[config.mk]
export PLATFORM = asap7
export DESIGN_NAME = inst_fetch
export DESIGN_NICKNAME = d
export VERILOG_FILES = /design/src/rtl/inst_fetch.sv
export SDC_FILE = /design/constraint.sdc
export NUM_CORES = 1
export LEC_CHECK = 0
export BUFFER_PORTS_ARGS = -buffer_cell BUFx2_ASAP7_75t_R
export CAP_MARGIN = 0
export CORE_MARGIN = 2
export CORE_UTILIZATION = 35
export CORNER = BC
export CTS_CLUSTER_SIZE = 14
export DETAILED_ROUTE_END_ITERATION = 12
export PLACE_DENSITY = 0.71
export SLEW_MARGIN = 20
export SYNTH_ARGS = -nofsm -noshare
export SYNTH_HDL_FRONTEND = slang
export SYNTH_SLANG_ARGS = --single-unit
export TNS_END_PERCENT = 10
[constraint.sdc]
# times in ps, capacitances in fF
create_clock -name clk -period 1030 [get_ports clk]
set_clock_uncertainty 20 [all_clocks]
set_input_delay 154.5 -clock clk [delete_from_list [all_inputs] [get_ports clk]]
set_output_delay 154.5 -clock clk [all_outputs]
set_load 0.5 [all_outputs]
[src/rtl/inst_fetch.sv]
// Instruction-fetch stage: holds the PC, reads instruction memory over req/ack,
// latches the word into Inst and computes the next PC from control redirects.
module inst_fetch #(
  parameter logic [31:0] RESET_PC = 32'h0000_0000
) (
  input  logic        clk,
  input  logic        rst,
  output logic        imem_req,
  output logic [31:0] imem_addr,
  input  logic        imem_ack,
  input  logic [31:0] imem_rdata,
  input  logic        stall,
  input  logic        branch_taken,
  input  logic [15:0] branch_imm,
  input  logic        jump,
  input  logic [25:0] jump_addr,
  input  logic        jr,
  input  logic [31:0] jr_target,
  output logic        inst_valid,
  output logic [31:0] Inst,
  output logic [31:0] pc,
  output logic [31:0] pc_plus4
);

  typedef enum logic {
    FETCH,
    VALID
  } state_e;

  state_e      state_q, state_d;
  logic [31:0] pc_q, pc_d;
  logic [31:0] inst_q, inst_d;
  logic        inst_valid_q, inst_valid_d;
  logic [31:0] next_pc;
  logic [31:0] branch_off;

  assign pc_plus4   = pc_q + 32'd4;
  assign branch_off = {{14{branch_imm[15]}}, branch_imm, 2'b00};

  always_comb begin
    next_pc = pc_plus4;
    if (jr) begin
      next_pc = jr_target & 32'hFFFF_FFFC;
    end else if (jump) begin
      next_pc = {pc_plus4[31:28], jump_addr, 2'b00};
    end else if (branch_taken) begin
      next_pc = pc_plus4 + branch_off;
    end
  end

  // Acks are only honoured in FETCH; redirects only on consume (VALID & !stall).
  always_comb begin
    state_d      = state_q;
    pc_d         = pc_q;
    inst_d       = inst_q;
    inst_valid_d = inst_valid_q;
    case (state_q)
      FETCH: begin
        if (imem_ack) begin
          inst_d       = imem_rdata;
          inst_valid_d = 1'b1;
          state_d      = VALID;
        end
      end
      VALID: begin
        if (!stall) begin
          pc_d         = next_pc;
          inst_valid_d = 1'b0;
          state_d      = FETCH;
        end
      end
    endcase
  end

  always_ff @(posedge clk) begin
    if (rst) begin
      state_q      <= FETCH;
      pc_q         <= RESET_PC;
      inst_q       <= '0;
      inst_valid_q <= 1'b0;
    end else begin
      state_q      <= state_d;
      pc_q         <= pc_d;
      inst_q       <= inst_d;
      inst_valid_q <= inst_valid_d;
    end
  end

  assign imem_req   = (state_q == FETCH) && !rst;
  assign imem_addr  = pc_q;
  assign pc         = pc_q;
  assign Inst       = inst_q;
  assign inst_valid = inst_valid_q;

endmodule

Word level (Yosys, flattened, before mapping)
Cells that the tools add are included.

word-level totals
  bits in registers = 66
  output and inout port bits = 130
  bits in latches = 0
  logic and storage cells = 24
  memories = 0
  bits in read-only memories = 0
  RAM bits = 0
  input port bits = 113

operators by class
  shifts and indexed selects = 0
  multipliers = 0
  reductions and logical operators = 5
  add/subtract/negate cells = 2
  magnitude comparators = 0
  multiplexer cells = 9
  equality and inequality tests = 2
  bitwise gates (word level) = 2
  divide/modulo/power cells = 0

operator list
  kind                   count
  $mux 32                3
  $add 32x3->32 const B  1
  $add 32x32->32         1
  $reduce_and 2->1       3
  $mux 1                 4
  $ne 2x2->1 const B     2
  $pmux 1 s2             2
  $not 1->1              2
  $logic_and 1x1->1      1
  $logic_not 1->1        1

Logic depth before layout (Yosys ltp)
Gate-level depths: netlist of run 1.

  depth in word-level cells = 5
  gate-level depth with buffers = 16
  depth with buffers taken out = 15

Worst setup path before layout of run 1
No wires, ideal clock.

  kind = input to register
  start = in branch_imm[1]
  end = reg pc_q[29] (netlist: imem_addr[29])
  data required time = 995.0 ps
  path slack = 547.8 ps
  arrival = 447.2 ps
  setup time = 15.0 ps
  stages = 14
  buffers on the path = 0
  cells stage by stage = INVx1 > FAx1 > FAx1 > AO211x2 > AO32x1 > AO21x1 > AO31x2 > OA211x2 > OA221x2 > OA211x2 > OA21x2 > XOR2x2 > OA21x2 > AO21x2

on the way
  longest elaborated chain between the ends = 4

ends and longest elaborated chain
  item                  RTL line  source
  start, declared       14        input logic [15:0] branch_imm,
  $add 32x32->32        47        next_pc = pc_plus4 + branch_off;
  $mux 32               46        end else if (branch_taken) begin
  $mux 32               44        end else if (jump) begin
  $mux 32               42        if (jr) begin
  end signal, assigned  83        pc_q <= pc_d;
  end, declared         31        logic [31:0] pc_q, pc_d;

No other way between the ends.
A chain may end at the register's enable or synchronous reset.

Worst setup path in the final report of run 1
  start = reg pc_q[2] (netlist: imem_addr[2])
  end = out pc_plus4[30]

on the way
  longest elaborated chain between the ends = 1

ends and longest elaborated chain
  item           RTL line  source
  $add 32x3->32  37        assign pc_plus4 = pc_q + 32'd4;
  end, declared  22        output logic [31:0] pc_plus4

No other way between the ends.

==> key figures, run 1 <==
Outcome
  • Status: completed

Synth
  • Async SR Flop Fraction: 0%
  • Share of the synthesized area in the top cell type: 18.6%
  • Adder-cell share of the synthesized area: 1.19%
  • Compound-Gate Fraction of Synth Area: 31.2%
  • Sequential cell area fraction in the yosys report: 18.6%
  • Syn. warnings: 1
  • Simple-gate portion of the synthesized area: 26.3%
  • Post-synthesis xor/xnor area fraction: 10.7%
  • Yosys top cell by area: DFFHQNx1
  • Yosys reg bits: 64
  • Top FF cell, synth: DFFHQNx1
  • Largest family of logic cells by synthesized area: compound AO/OA/AOI/OAI gates
  • Area contributors post-synth: DFFHQNx1 (19%), XNOR2x2 (8.6%), OA211x2 (7.0%)
  • Mapped Cells: 879
  • Synth Cell Area: 100 um2
  • Yosys cell types: 52
  • Mean post-synth cell area: 0.114 um2

Floorplanning
  • Die Ht: 20.9 um
  • Starting Density: 35.6%
  • Number of I/O pins: 243
  • Rows: 62
  • Core area: 282 um2
  • DIE AREA: 438 um2
  • Die X: 20.9 um

Cells and area
  • Diodes inserted: 0
  • P&R area growth vs syn: 15.2%
  • Commonest non-fill, non-tap cell in the layout: BUFx2
  • Share of cells above drive strength 1: 47.6%
  • Fill cells: 1,517
  • Final net count: 1,147
  • Most frequent cells in the layout: BUFx2 (234), INVx1 (93), AO21x1 (71), DFFHQNx1 (64), NAND2x1 (64)
  • Post-layout util: 41.0%

Place
  • Routability Congestion: 0.577
  • HPWL Detailed: 2400 um
  • Dpl ws: 445 ps
  • Port bufs: 234

Global routing
  • Pin count of the biggest net entering global routing: 66
  • Grt ovf: 0
  • All-Layer GR Usage: 8.19%
  • Global-route wire length before repair: 4540 um
  • Vias in the first global route: 8,004

Route
  • DRT Pass-1 Iters: 4
  • DR DRC count: 0
  • Post-Route WL: 3080 um
  • Post-route ant nets: 0
  • Initial drt markers: 160
  • Via count: 8,872
  • Vias/cell: 7.64
  • Drt wl/cell: 2.65 um

CTS
  • Clock Latency Late Sink: 50 ps
  • TritonCTS buffer count: 9
  • Max Buffers Root-to-Sink: 2
  • CTS tree: done
  • H-tree Lvls: 3
  • Postcts setup bufs: 0
  • Post_cts resized: 0
  • CTS hold repair buffers: 0
  • Num Clock Sinks: 64
  • Clock-pin slew on the worst setup and hold paths: 20 ps
  • Root Driver: BUFx4

Power
  • Worst VDD drop: 0.00110 V
  • Sw frac: 35.7%
  • Sw Pwr: 106 uW
  • Clk pwr share: 23.9%
  • Pwr/cell area: 2570 nW/um2
  • Int Pwr: 191 uW
  • Reg power frac: 36.8%
  • Leakage: 76.6 nW
  • Gate power share: 39.4%

Setup path
  • Number of cells on the worst reg-to-reg path: 12
  • Endpoint class of the critical path: output port
  • Crit Path Max Fanout: 13
  • Setup CP Type: register to output port
  • RR Startpoint: imem_addr[2]
  • Worst Setup Start Kind: register
  • WP data arrival: 426 ps
  • Beginning of the critical path: imem_addr[2]
  • WP data required: 856 ps

STA
  • Post-layout min period: 600 ps
  • Normalized max-slew margin: 32.9%
  • RSZ-0062 raised after global routing: false
  • Setup ws final: 430 ps
  • Final setup fails: 0
  • Final Hold Fails: 0
  • Least-Margin Pin Slew: 215 ps
  • FMAX: 1670 MHz
  • Fin. max-slew vios: 0
  • Setup TNS: 0 ps
  • Period utilisation layout: 58.3%

Job
  • Number of max-cap violations: 0

Worst hold path
  • WHS Path Cells: 1
  • Hold crit path type: register to register
  • Hold path startpoint: inst_valid
-- cell type report --
type,instances,area (um2),share of cell area (%)
clock inverters,7,0.889,0.770
flip-flops and latches,64,18.7,16.2
tie cells,6,0.262,0.227
clock buffers,9,0.919,0.795
inverters,99,4.42,3.82
well taps,124,3.62,3.13
multi-input cells,618,69.7,60.3
repair buffers,234,17.1,14.8
-- metal layers --
metal / global-route usage, % / routed length, um / up-vias
M1: - / - / 3335
M2: 18.7 / 1160 / 4739
M3: 15.2 / 1340 / 656
M4: 3.41 / 390 / 142
M5: 2.78 / 182 / 0
M6: 0 / 0 / 0
M7: 0 / 0 / -
-- registers in the layout, indices dropped and copies added (netlist names) --
signal,count
state_q,1
Inst,32
inst_valid,1
imem_addr,30
-- per-stage QoR --
| step | area (um2) | power [mW] | hold slack [ps] | std cells |
|---|---|---|---|---|
| 6_report | 116 | 0.297 | 16.8 | 1161 |
| 2_1_floorplan | 101 | 0.202 | 15.1 | 884 |
| 3_3_place_gp | 114 | 0.229 | 16.3 | 1145 |
| 4_1_cts | 116 | 0.299 | 17.2 | 1161 |
| 3_5_place_dp | 114 | 0.229 | 17.1 | 1145 |
| 5_1_grt | 116 | 0.307 | 19.8 | 1161 |
-- final timing paths --
check / to / slack (ps)
hold reg to reg: inst_valid / 17
setup reg to reg: imem_addr[28] / 568
hold / removal: inst_valid / 17
setup / recovery: pc_plus4[30] / 430
-- power groups by stage --
| stage | sequential [mW] | combinational (mW) | clock, mW |
|---|---|---|---|
| after floorplan | 0.110 | 0.0921 | 0 |
| after global placement | 0.112 | 0.116 | 0 |
| after detailed placement | 0.113 | 0.117 | 0 |
| after CTS | 0.109 | 0.117 | 0.0724 |
| after global routing | 0.109 | 0.123 | 0.0750 |
| final | 0.109 | 0.117 | 0.0708 |
-- synthesized netlist by cell type, types with 4 or more instances --
cell type  number
AOI21x1        16
XNOR2x2        54
OR3x1          39
OAI21x1        23
AO31x2          7
OR4x1          19
AND2x2         34
OA31x2          7
XNOR2x1         8
BUFx2          85
DFFHQNx1       64
OR5x1          12
OR2x2          18
OA211x2        60
OA21x2         31
INVx1          93
INVx2           6
AND4x1         10
NOR3x1          8
BUFx4f          4
MAJx2           6
AND3x1         33
AO22x1         11
BUFx3           5
AO21x1         71
NOR2x1         27
NAND2x1        65
AO32x1         15
AOI22x1         5
AO221x1         5
-- kinds of logic after synthesis --
kind of cell | after synthesis
and+or+nand+nor | 278
AOI/OAI and AO/OA | 266
buffers and inverters | 196
xor gates and xnor gates | 66
DFF | 64
adders and majority gates | 8
other | 1
-- critical path: stages, from the launching register on --
cell and delay, ps:
DFFHQNx1 64, OR4x2 65, NOR2x2 29, NAND3x1 25, OR4x1 57, OR2x2 34, OR3x1 30, OR2x2 22
XNOR2x2 23, BUFx2 15
No activity file was read; power rests on OpenSTA's default activity.
==> run 2, diff against run 1 <==
--- a/config.mk
+++ b/config.mk
@@ -5,6 +5,7 @@
 export SDC_FILE = /design/constraint.sdc
 export NUM_CORES = 1
 export LEC_CHECK = 0
+export ABC_AREA = 1
 export BUFFER_PORTS_ARGS = -buffer_cell BUFx2_ASAP7_75t_R
 export CAP_MARGIN = 0
 export CORE_MARGIN = 2
@@ -12,7 +13,7 @@
 export CORNER = BC
 export CTS_CLUSTER_SIZE = 14
 export DETAILED_ROUTE_END_ITERATION = 12
-export PLACE_DENSITY = 0.71
+export PLACE_DENSITY = 0.73
 export SLEW_MARGIN = 20
 export SYNTH_ARGS = -nofsm -noshare
 export SYNTH_HDL_FRONTEND = slang
==> constraint.sdc (replaced) <==
# times in ps, capacitances in fF
create_clock -name clk -period 531 [get_ports clk]
set_clock_uncertainty 20 [all_clocks]
set_input_delay 79.65 -clock clk [delete_from_list [all_inputs] [get_ports clk]]
set_output_delay 79.65 -clock clk [all_outputs]
set_load 0.5 [all_outputs]
==> run 2 against run 1 <==
  * Worst setup slack worse by 300 ps
  * Routed wire length up 4.6%
  * Sequential cell count unchanged
  * Register-to-register slack worse by 440 ps
  * Critical path depth up 8
  * Global-route usage down 0.12 points
==> key figures, run 2 <==
Outcome
  • Status: completed

Floorplanning
  • DIE AREA: 471 um2 (+7.6%)
  • Core area: 304 um2 (+7.9%)
  • Rows: 64 (+3.2%)
  • Die X: 21.7 um (+3.7%)
  • Number of I/O pins: 243 (unchanged)
  • Starting Density: 36.1% (+0.50 points)
  • Die Ht: 21.7 um (+3.7%)

Setup path
  • Reg-to-reg slack, setup: 130 ps (-438 ps)
  • Reg-to-reg endpoint: imem_addr[22]
  • WP data required: 552 ps (-304 ps)
  • Number of cells on the worst reg-to-reg path: 17 (+5)
  • WP data arrival: 422 ps (-4 ps)
  • Setup CP Type: register to register
  • Endpoint class of the critical path: register
  • Crit Path Max Fanout: 8 (-5)
  • Worst Setup Start Kind: register
  • RR Startpoint: imem_addr[2]

Synth
  • Sequential cell area fraction in the yosys report: 17.0% (-1.6 points)
  • Mapped Cells: 1,015 (+15%)
  • Syn. warnings: 1 (unchanged)
  • Synth Cell Area: 110 um2 (+9.4%)
  • Yosys top cell by area: DFFHQNx1
  • Top FF cell, synth: DFFHQNx1
  • Yosys reg bits: 64 (unchanged)
  • Share of the synthesized area in the top cell type: 17.0% (-1.6 points)
  • Mean post-synth cell area: 0.108 um2 (-5.3%)
  • Area contributors post-synth: DFFHQNx1 (17%), OAI21x1 (11%), NAND2x1 (9.0%)
  • Async SR Flop Fraction: 0% (unchanged)
  • Count leader, synth: INVx1
  • Post-synth top cells: INVx1 (174), NAND2x1 (113), NOR2x1 (100), OAI21x1 (100), OA21x2 (89)
  • Yosys cell types: 37 (-29%)

Route
  • Post-route ant nets: 0 (unchanged)
  • Initial drt markers: 176 (+10%)
  • DRT Pass-1 Iters: 4 (unchanged)
  • Post-Route WL: 3220 um (+4.6%)
  • Drt wl/cell: 2.42 um (-8.7%)
  • Via count: 9,261 (+4.4%)
  • DR DRC count: 0 (unchanged)
  • Vias/cell: 6.96 (-8.9%)

STA
  • Final Hold Fails: 0 (unchanged)
  • FMAX: 2490 MHz
  • RSZ-0062 raised after global routing: false
  • Least-Margin Pin Slew: 180 ps (-34.9 ps)
  • Normalized max-slew margin: 43.8% (+11 points)
  • Period utilisation layout: 75.5%
  • Setup TNS: 0 ps (unchanged)
  • Post-layout min period: 401 ps
  • Final setup fails: 0 (unchanged)
  • Fin. max-slew vios: 0 (unchanged)
  • Min Hold Slack: 21.8 ps (+5.05 ps)

Worst hold path
  • Hold crit path type: register to register
  • Hold Crit Endpoint: imem_addr[11]
  • WHS Path Cells: 1 (unchanged)
  • Hold path startpoint: imem_addr[11]

CTS
  • Num Clock Sinks: 64 (unchanged)
  • H-tree Lvls: 3 (unchanged)
  • CTS tree: done
  • Postcts setup bufs: 0 (unchanged)
  • Root Driver: BUFx4
  • Clock Latency Late Sink: 48 ps (-2 ps)
  • Clock-pin slew on the worst setup and hold paths: 19 ps (about the same)
  • Post_cts resized: 0 (unchanged)
  • Max Buffers Root-to-Sink: 2 (unchanged)
  • CTS hold repair buffers: 0 (unchanged)
  • TritonCTS buffer count: 9 (unchanged)

Global routing
  • Grt ovf: 0 (unchanged)
  • All-Layer GR Usage: 8.07% (-0.12 points)
  • Global-route wire length before repair: 4810 um (+6.1%)
  • Pin count of the biggest net entering global routing: 35 (-47%)
  • Vias in the first global route: 8,648 (+8.0%)

Cells and area
  • Share of cells above drive strength 1: 38.1% (-9.6 points)
  • Largest register FFs: 32 (unchanged)
  • Most frequent cells in the layout: BUFx2 (234), INVx1 (174), NAND2x1 (113), NOR2x1 (100), OAI21x1 (100)
  • Finished Layout Cells: 1,331 (+15%)
  • Diodes inserted: 0 (unchanged)
  • P&R area growth vs syn: 16.6%
  • Post-route design area: 128 um2 (+11%)
  • Post-layout util: 42.1% (+1.1 points)
  • Final net count: 1,313 (+14%)
  • Commonest non-fill, non-tap cell in the layout: BUFx2

Place
  • Port bufs: 234 (unchanged)
  • Placed Instances: 1,315 (+15%)
  • Routability Congestion: 0.572 (-0.80%)
  • Placed cell areas: 126 um2 (+11%)
  • HPWL Detailed: 2770 um (+16%)

Power
  • Gate power share: 41.3% (+1.9 points)
  • Sw Pwr: 229 uW (+120%)
  • Clk pwr share: 24.2% (+0.3 points)
  • Leakage: 78.8 nW (+2.9%)
  • Sw frac: 38.3% (+2.6 points)
  • Pwr/cell area: 4670 nW/um2 (+82%)
  • Int Pwr: 369 uW (+93%)
  • Worst VDD drop: 0.00112 V (+1.7%)
  • Reg power frac: 34.5% (-2.3 points)

Job
  • Number of max-cap violations: 0 (unchanged)
-- run 2: cell types whose count changed after synthesis, moves of 17 or more --
cell     previous run  this run
INVx1              93       174
OAI21x1            23       100
NOR2x1             27       100
AOI21x1            16        78
OA211x2            60         1
OA21x2             31        89
NAND2x1            65       113
XNOR2x2            54         7
OR3x1              39         1
AO21x1             71        35
XOR2x2              3        39
AND3x1             33         5
OR4x1              19         0
NAND3x1             3        20
-- run 2: worst max-delay path by stage --
stage	startpoint	end	slack [ps]
final	imem_addr[2]	imem_addr[22]	130
after global routing	imem_addr[2]	imem_addr[22]	114
after CTS	imem_addr[2]	imem_addr[22]	131
after detailed placement	branch_imm[15]	imem_addr[22]	101
after global placement	branch_imm[15]	imem_addr[22]	104
after floorplan	imem_addr[3]	imem_addr[22]	179
-- run 2: cell families (layout without fill, tap and decap cells) --
| family | count (synthesis) | in the layout | share of synthesized area, % |
|---|---|---|---|
| AO/OA/AOI/OAI | 335 | 335 | 34.3 |
| XOR/XNOR | 47 | 47 | 6.88 |
| adder cells (fa/ha/maj) | 3 | 3 | 0.492 |
| buffers and inverters | 250 | 433 | 12.0 |
| flip-flops | 64 | 64 | 17.0 |
| other | 1 | 6 | 0.0399 |
| AND/OR/NAND/NOR | 315 | 315 | 29.2 |
-- run 2: layout make-up --
class / count / area, um2
sequential: 64 / 18.7
fill: 1561 / 176
inverter: 178 / 7.84
timing repair buffer: 239 / 17.5
clock inverter: 6 / 1.01
clock buffer: 10 / 1.15
multi-input combinational: 700 / 77.8
tap: 128 / 3.73
tie: 6 / 0.262
-- run 2: metal layers --
metal	global-route usage, %	up-vias	routed length [um]
M4	4.52	193	428
M2	15.2	4892	1050
M1	-	3576	-
M3	16.2	600	1520
M5	3.49	0	224
M7	0	-	0
M6	0	0	0
-- run 2: power by group through the flow --
stage	Combinational, mW	Clock, mW	Sequential [mW]
2_1_floorplan	0.190	0	0.211
3_3_place_gp	0.245	0	0.213
3_5_place_dp	0.247	0	0.213
4_1_cts	0.248	0.147	0.206
5_1_grt	0.259	0.152	0.207
6_report	0.247	0.145	0.206
-- run 2: per-stage QoR --
stage / total power [mW] / setup slack [ps]
2_1_floorplan: 0.401 / 179
3_3_place_gp: 0.458 / 104
3_5_place_dp: 0.460 / 101
4_1_cts: 0.601 / 131
5_1_grt: 0.617 / 114
6_report: 0.598 / 130
-- run 2: critical path, cell delays in order (launching register included) --
cell and delay [ps]:
DFFHQNx1 63, NOR2x2 27, NAND2x2 32, NOR2x2 28, NAND2x2 19, NOR2x1 14, INVx1 15, NAND3x1 11
NAND2x1 23, NOR2x2 17, NAND2x2 18, NOR2x1 15, NAND2x2 13, NAND2x1 9, XOR2x2 25, NOR2x1 8
OAI21x1 14, AO21x2 16
==> run 3, diff against run 2 <==
--- a/config.mk
+++ b/config.mk
@@ -13,7 +13,7 @@
 export CORNER = BC
 export CTS_CLUSTER_SIZE = 14
 export DETAILED_ROUTE_END_ITERATION = 12
-export PLACE_DENSITY = 0.73
+export PLACE_DENSITY = 0.7
 export SLEW_MARGIN = 20
 export SYNTH_ARGS = -nofsm -noshare
 export SYNTH_HDL_FRONTEND = slang
==> constraint.sdc (replaced) <==
# times in ps, capacitances in fF
create_clock -name clk -period 390 [get_ports clk]
set_clock_uncertainty 20 [all_clocks]
set_input_delay 58.5 -clock clk [delete_from_list [all_inputs] [get_ports clk]]
set_output_delay 58.5 -clock clk [all_outputs]
set_load 0.5 [all_outputs]
==> run 3 against run 2 <==
  * Global-route usage increased by 0.081 points
  * Largest power group unchanged
  * Utilization up 0.70 points
  * Critical endpoint unchanged
  * Critical path type unchanged
  * Die area is the same
  * Final cell count up 1.6%
  * Clock power up 58%
  * Worst hold slack got worse by 19 ps
  * Non-clock buffer count rose by 21
  * Highest routed layer unchanged
==> key figures, run 3 (same netlist as run 2, synthesis figures left out) <==
Global routing
  • Global-route wire length before repair: 4840 um (+0.62%)
  • Grt ovf: 0 (unchanged)
  • Vias in the first global route: 8,616 (-0.37%)
  • Pin count of the biggest net entering global routing: 35 (unchanged)
  • All-Layer GR Usage: 8.15% (+0.081 points)

STA
  • RSZ-0062 raised after global routing: false
  • Final Hold Fails: 0 (unchanged)
  • Setup TNS: 0 ps (unchanged)
  • Final setup fails: 0 (unchanged)
  • Normalized max-slew margin: 60.2% (+16 points)
  • FMAX: 2640 MHz (+5.8%)
  • Fin. max-slew vios: 0 (unchanged)
  • Period utilisation layout: 97.2% (+22 points)
  • Least-Margin Pin Slew: 128 ps (-52.2 ps)
  • Post-layout min period: 379 ps (-22.0 ps)

CTS
  • Postcts setup bufs: 0 (unchanged)
  • Root Driver: BUFx4
  • Max Buffers Root-to-Sink: 2 (unchanged)
  • Num Clock Sinks: 64 (unchanged)
  • Clock-pin slew on the worst setup and hold paths: 21 ps (+2 ps)
  • CTS tree: done
  • H-tree Lvls: 3 (unchanged)
  • Clock Latency Late Sink: 48 ps (about the same)
  • TritonCTS buffer count: 9 (unchanged)

Route
  • WL M3: 1530 um (+0.92%)
  • DR DRC count: 0 (unchanged)
  • Vias/cell: 6.83 (-1.8%)
  • Drt wl/cell: 2.42 um (+0.19%)
  • Via count: 9,239 (-0.24%)
  • M4 wire len: 414 um (-3.3%)
  • DRT Pass-1 Iters: 4 (unchanged)
  • Post-Route WL: 3280 um (+1.8%)
  • Post-route ant nets: 0 (unchanged)
  • Initial drt markers: 131 (-26%)
  • M2 wire length: 1110 um (+5.5%)

Cells and area
  • Share of cells above drive strength 1: 39.2% (+1.1 points)
  • Commonest non-fill, non-tap cell in the layout: BUFx2
  • Most frequent cells in the layout: BUFx2 (243), INVx1 (174), NAND2x1 (113), NOR2x1 (100), OAI21x1 (100)
  • P&R area growth vs syn: 18.6%
  • Largest register FFs: 32 (unchanged)
  • Fill cells: 1,637 (+4.9%)
  • Finished Layout Cells: 1,352 (+1.6%)
  • Final net count: 1,334 (+1.6%)
  • Post-layout util: 42.8% (+0.70 points)
  • Diodes inserted: 0 (unchanged)

Floorplanning
  • Rows: 64 (unchanged)
  • DIE AREA: 471 um2 (unchanged)
  • Die Ht: 21.7 um (unchanged)
  • Number of I/O pins: 243 (unchanged)
  • Core area: 304 um2 (unchanged)
  • Starting Density: 36.1% (unchanged)
  • Die X: 21.7 um (unchanged)

Place
  • HPWL Detailed: 2830 um (+2.0%)
  • Routability Congestion: 0.578 (+1.0%)
  • Port bufs: 234 (unchanged)
  • Placed Instances: 1,327 (+0.91%)

Job
  • Number of max-cap violations: 0 (unchanged)

Setup path
  • Endpoint class of the critical path: register
  • Crit Path Max Fanout: 7 (-1)
  • WP data arrival: 398 ps (-24 ps)
  • CP peak stage delay: 50 ps (-12 ps)
  • Slowest-stage cell, CP: DFFHQNx1
  • Top cell by count, worst path: NOR2x2
  • RR Startpoint: imem_addr[6]
  • Ordered list of cells on the worst path: NOR2x1 > NAND2x1 > NOR2x2 > NAND2x2 > XOR2x2 > XOR2x2 > NOR2x2 > AOI21x1 > NOR2x2 > NOR2x2 > NAND2x1 > XOR2x2 > NOR2x1 > OAI21x1 > AO21x2
  • WP data required: 409 ps (-143 ps)
  • Setup CP Type: register to register
  • Worst Setup Start Kind: register
  • Beginning of the critical path: imem_addr[6]

Worst hold path
  • Hold crit path type: input port to register
  • Hold path startpoint: imem_rdata[22]

Power
  • Worst VDD drop: 0.00262 V (+130%)
  • Pwr/cell area: 6540 nW/um2 (+40%)
  • Final Power: 851 uW (+42%)
  • Leakage: 80.8 nW (+2.6%)

Outcome
  • Status: completed
run 3: changes by cell type in the layout (fill, tap and decap cells not counted):
cell	before	now
DFFHQNx2	0	1
BUFx3	5	16
DFFHQNx1	64	63
BUFx6f	0	1
BUFx2	234	243
INVx3	2	1
INVx5	1	2
INVx6	1	0
BUFx24	0	1
run 3: layout make-up:
class | count | area, um2 | area share [%]
Clock buffer | 11 | 1.59 | 1.22
Clock inverter | 5 | 0.919 | 0.706
Inverter | 178 | 7.84 | 6.03
Multi-Input combinational cell | 700 | 77.8 | 59.8
Sequential cell | 64 | 18.7 | 14.4
Tap cell | 128 | 3.73 | 2.87
Tie cell | 6 | 0.262 | 0.202
Timing Repair Buffer | 260 | 19.3 | 14.8
run 3: through the flow:
stage               hold slack [ps]  worst slack, ps  area, um2
global placement               21.5             12.0        127
CTS                            1.44             11.6        129
global route                 0.0579            0.679        130
finish                         2.53             11.1        130
detailed placement             21.5             10.7        127
floorplan                      20.2             37.8        110
run 3: report_power, final:
part	switching (mW)	internal [mW]
Sequential	0.0121	0.268
Clock	0.112	0.117
Combinational	0.189	0.153
run 3: worst max-delay path, delay by kind of cell, from the launching register on:
family | cells | cell delay, ps
AO/OA/AOI/OAI | 3 | 51
XOR/XNOR | 3 | 94
flip-flops | 1 | 50
AND/OR/NAND/NOR | 9 | 147
run 3: path summary, 6_finish.rpt:
kind | to | slack (ps) | cells after the start
worst max register to register | imem_addr[22] | 11 | 15
worst min-delay path | Inst[22] | 3 | 2
worst min register to register | imem_addr[11] | 22 | 1
worst max-delay path | imem_addr[22] | 11 | 15
run 3: per-layer routing:
layer  vias up  part of all wire [%]  track usage [%]
M2        4837                    34             15.8
M3         603                    47             16.1
M1        3618                     -                -
M7           -                     0                0
M6           0                     0                0
M5           0                   6.8             3.37
M4         181                    13             4.50
run 3: what timing repair did:
action / CTS / global route
hold endpoints to repair: 0 / 9
gates resized for setup: 0 / 1
endpoints found under the setup margin: 0 / 1
hold buffers: 0 / 9
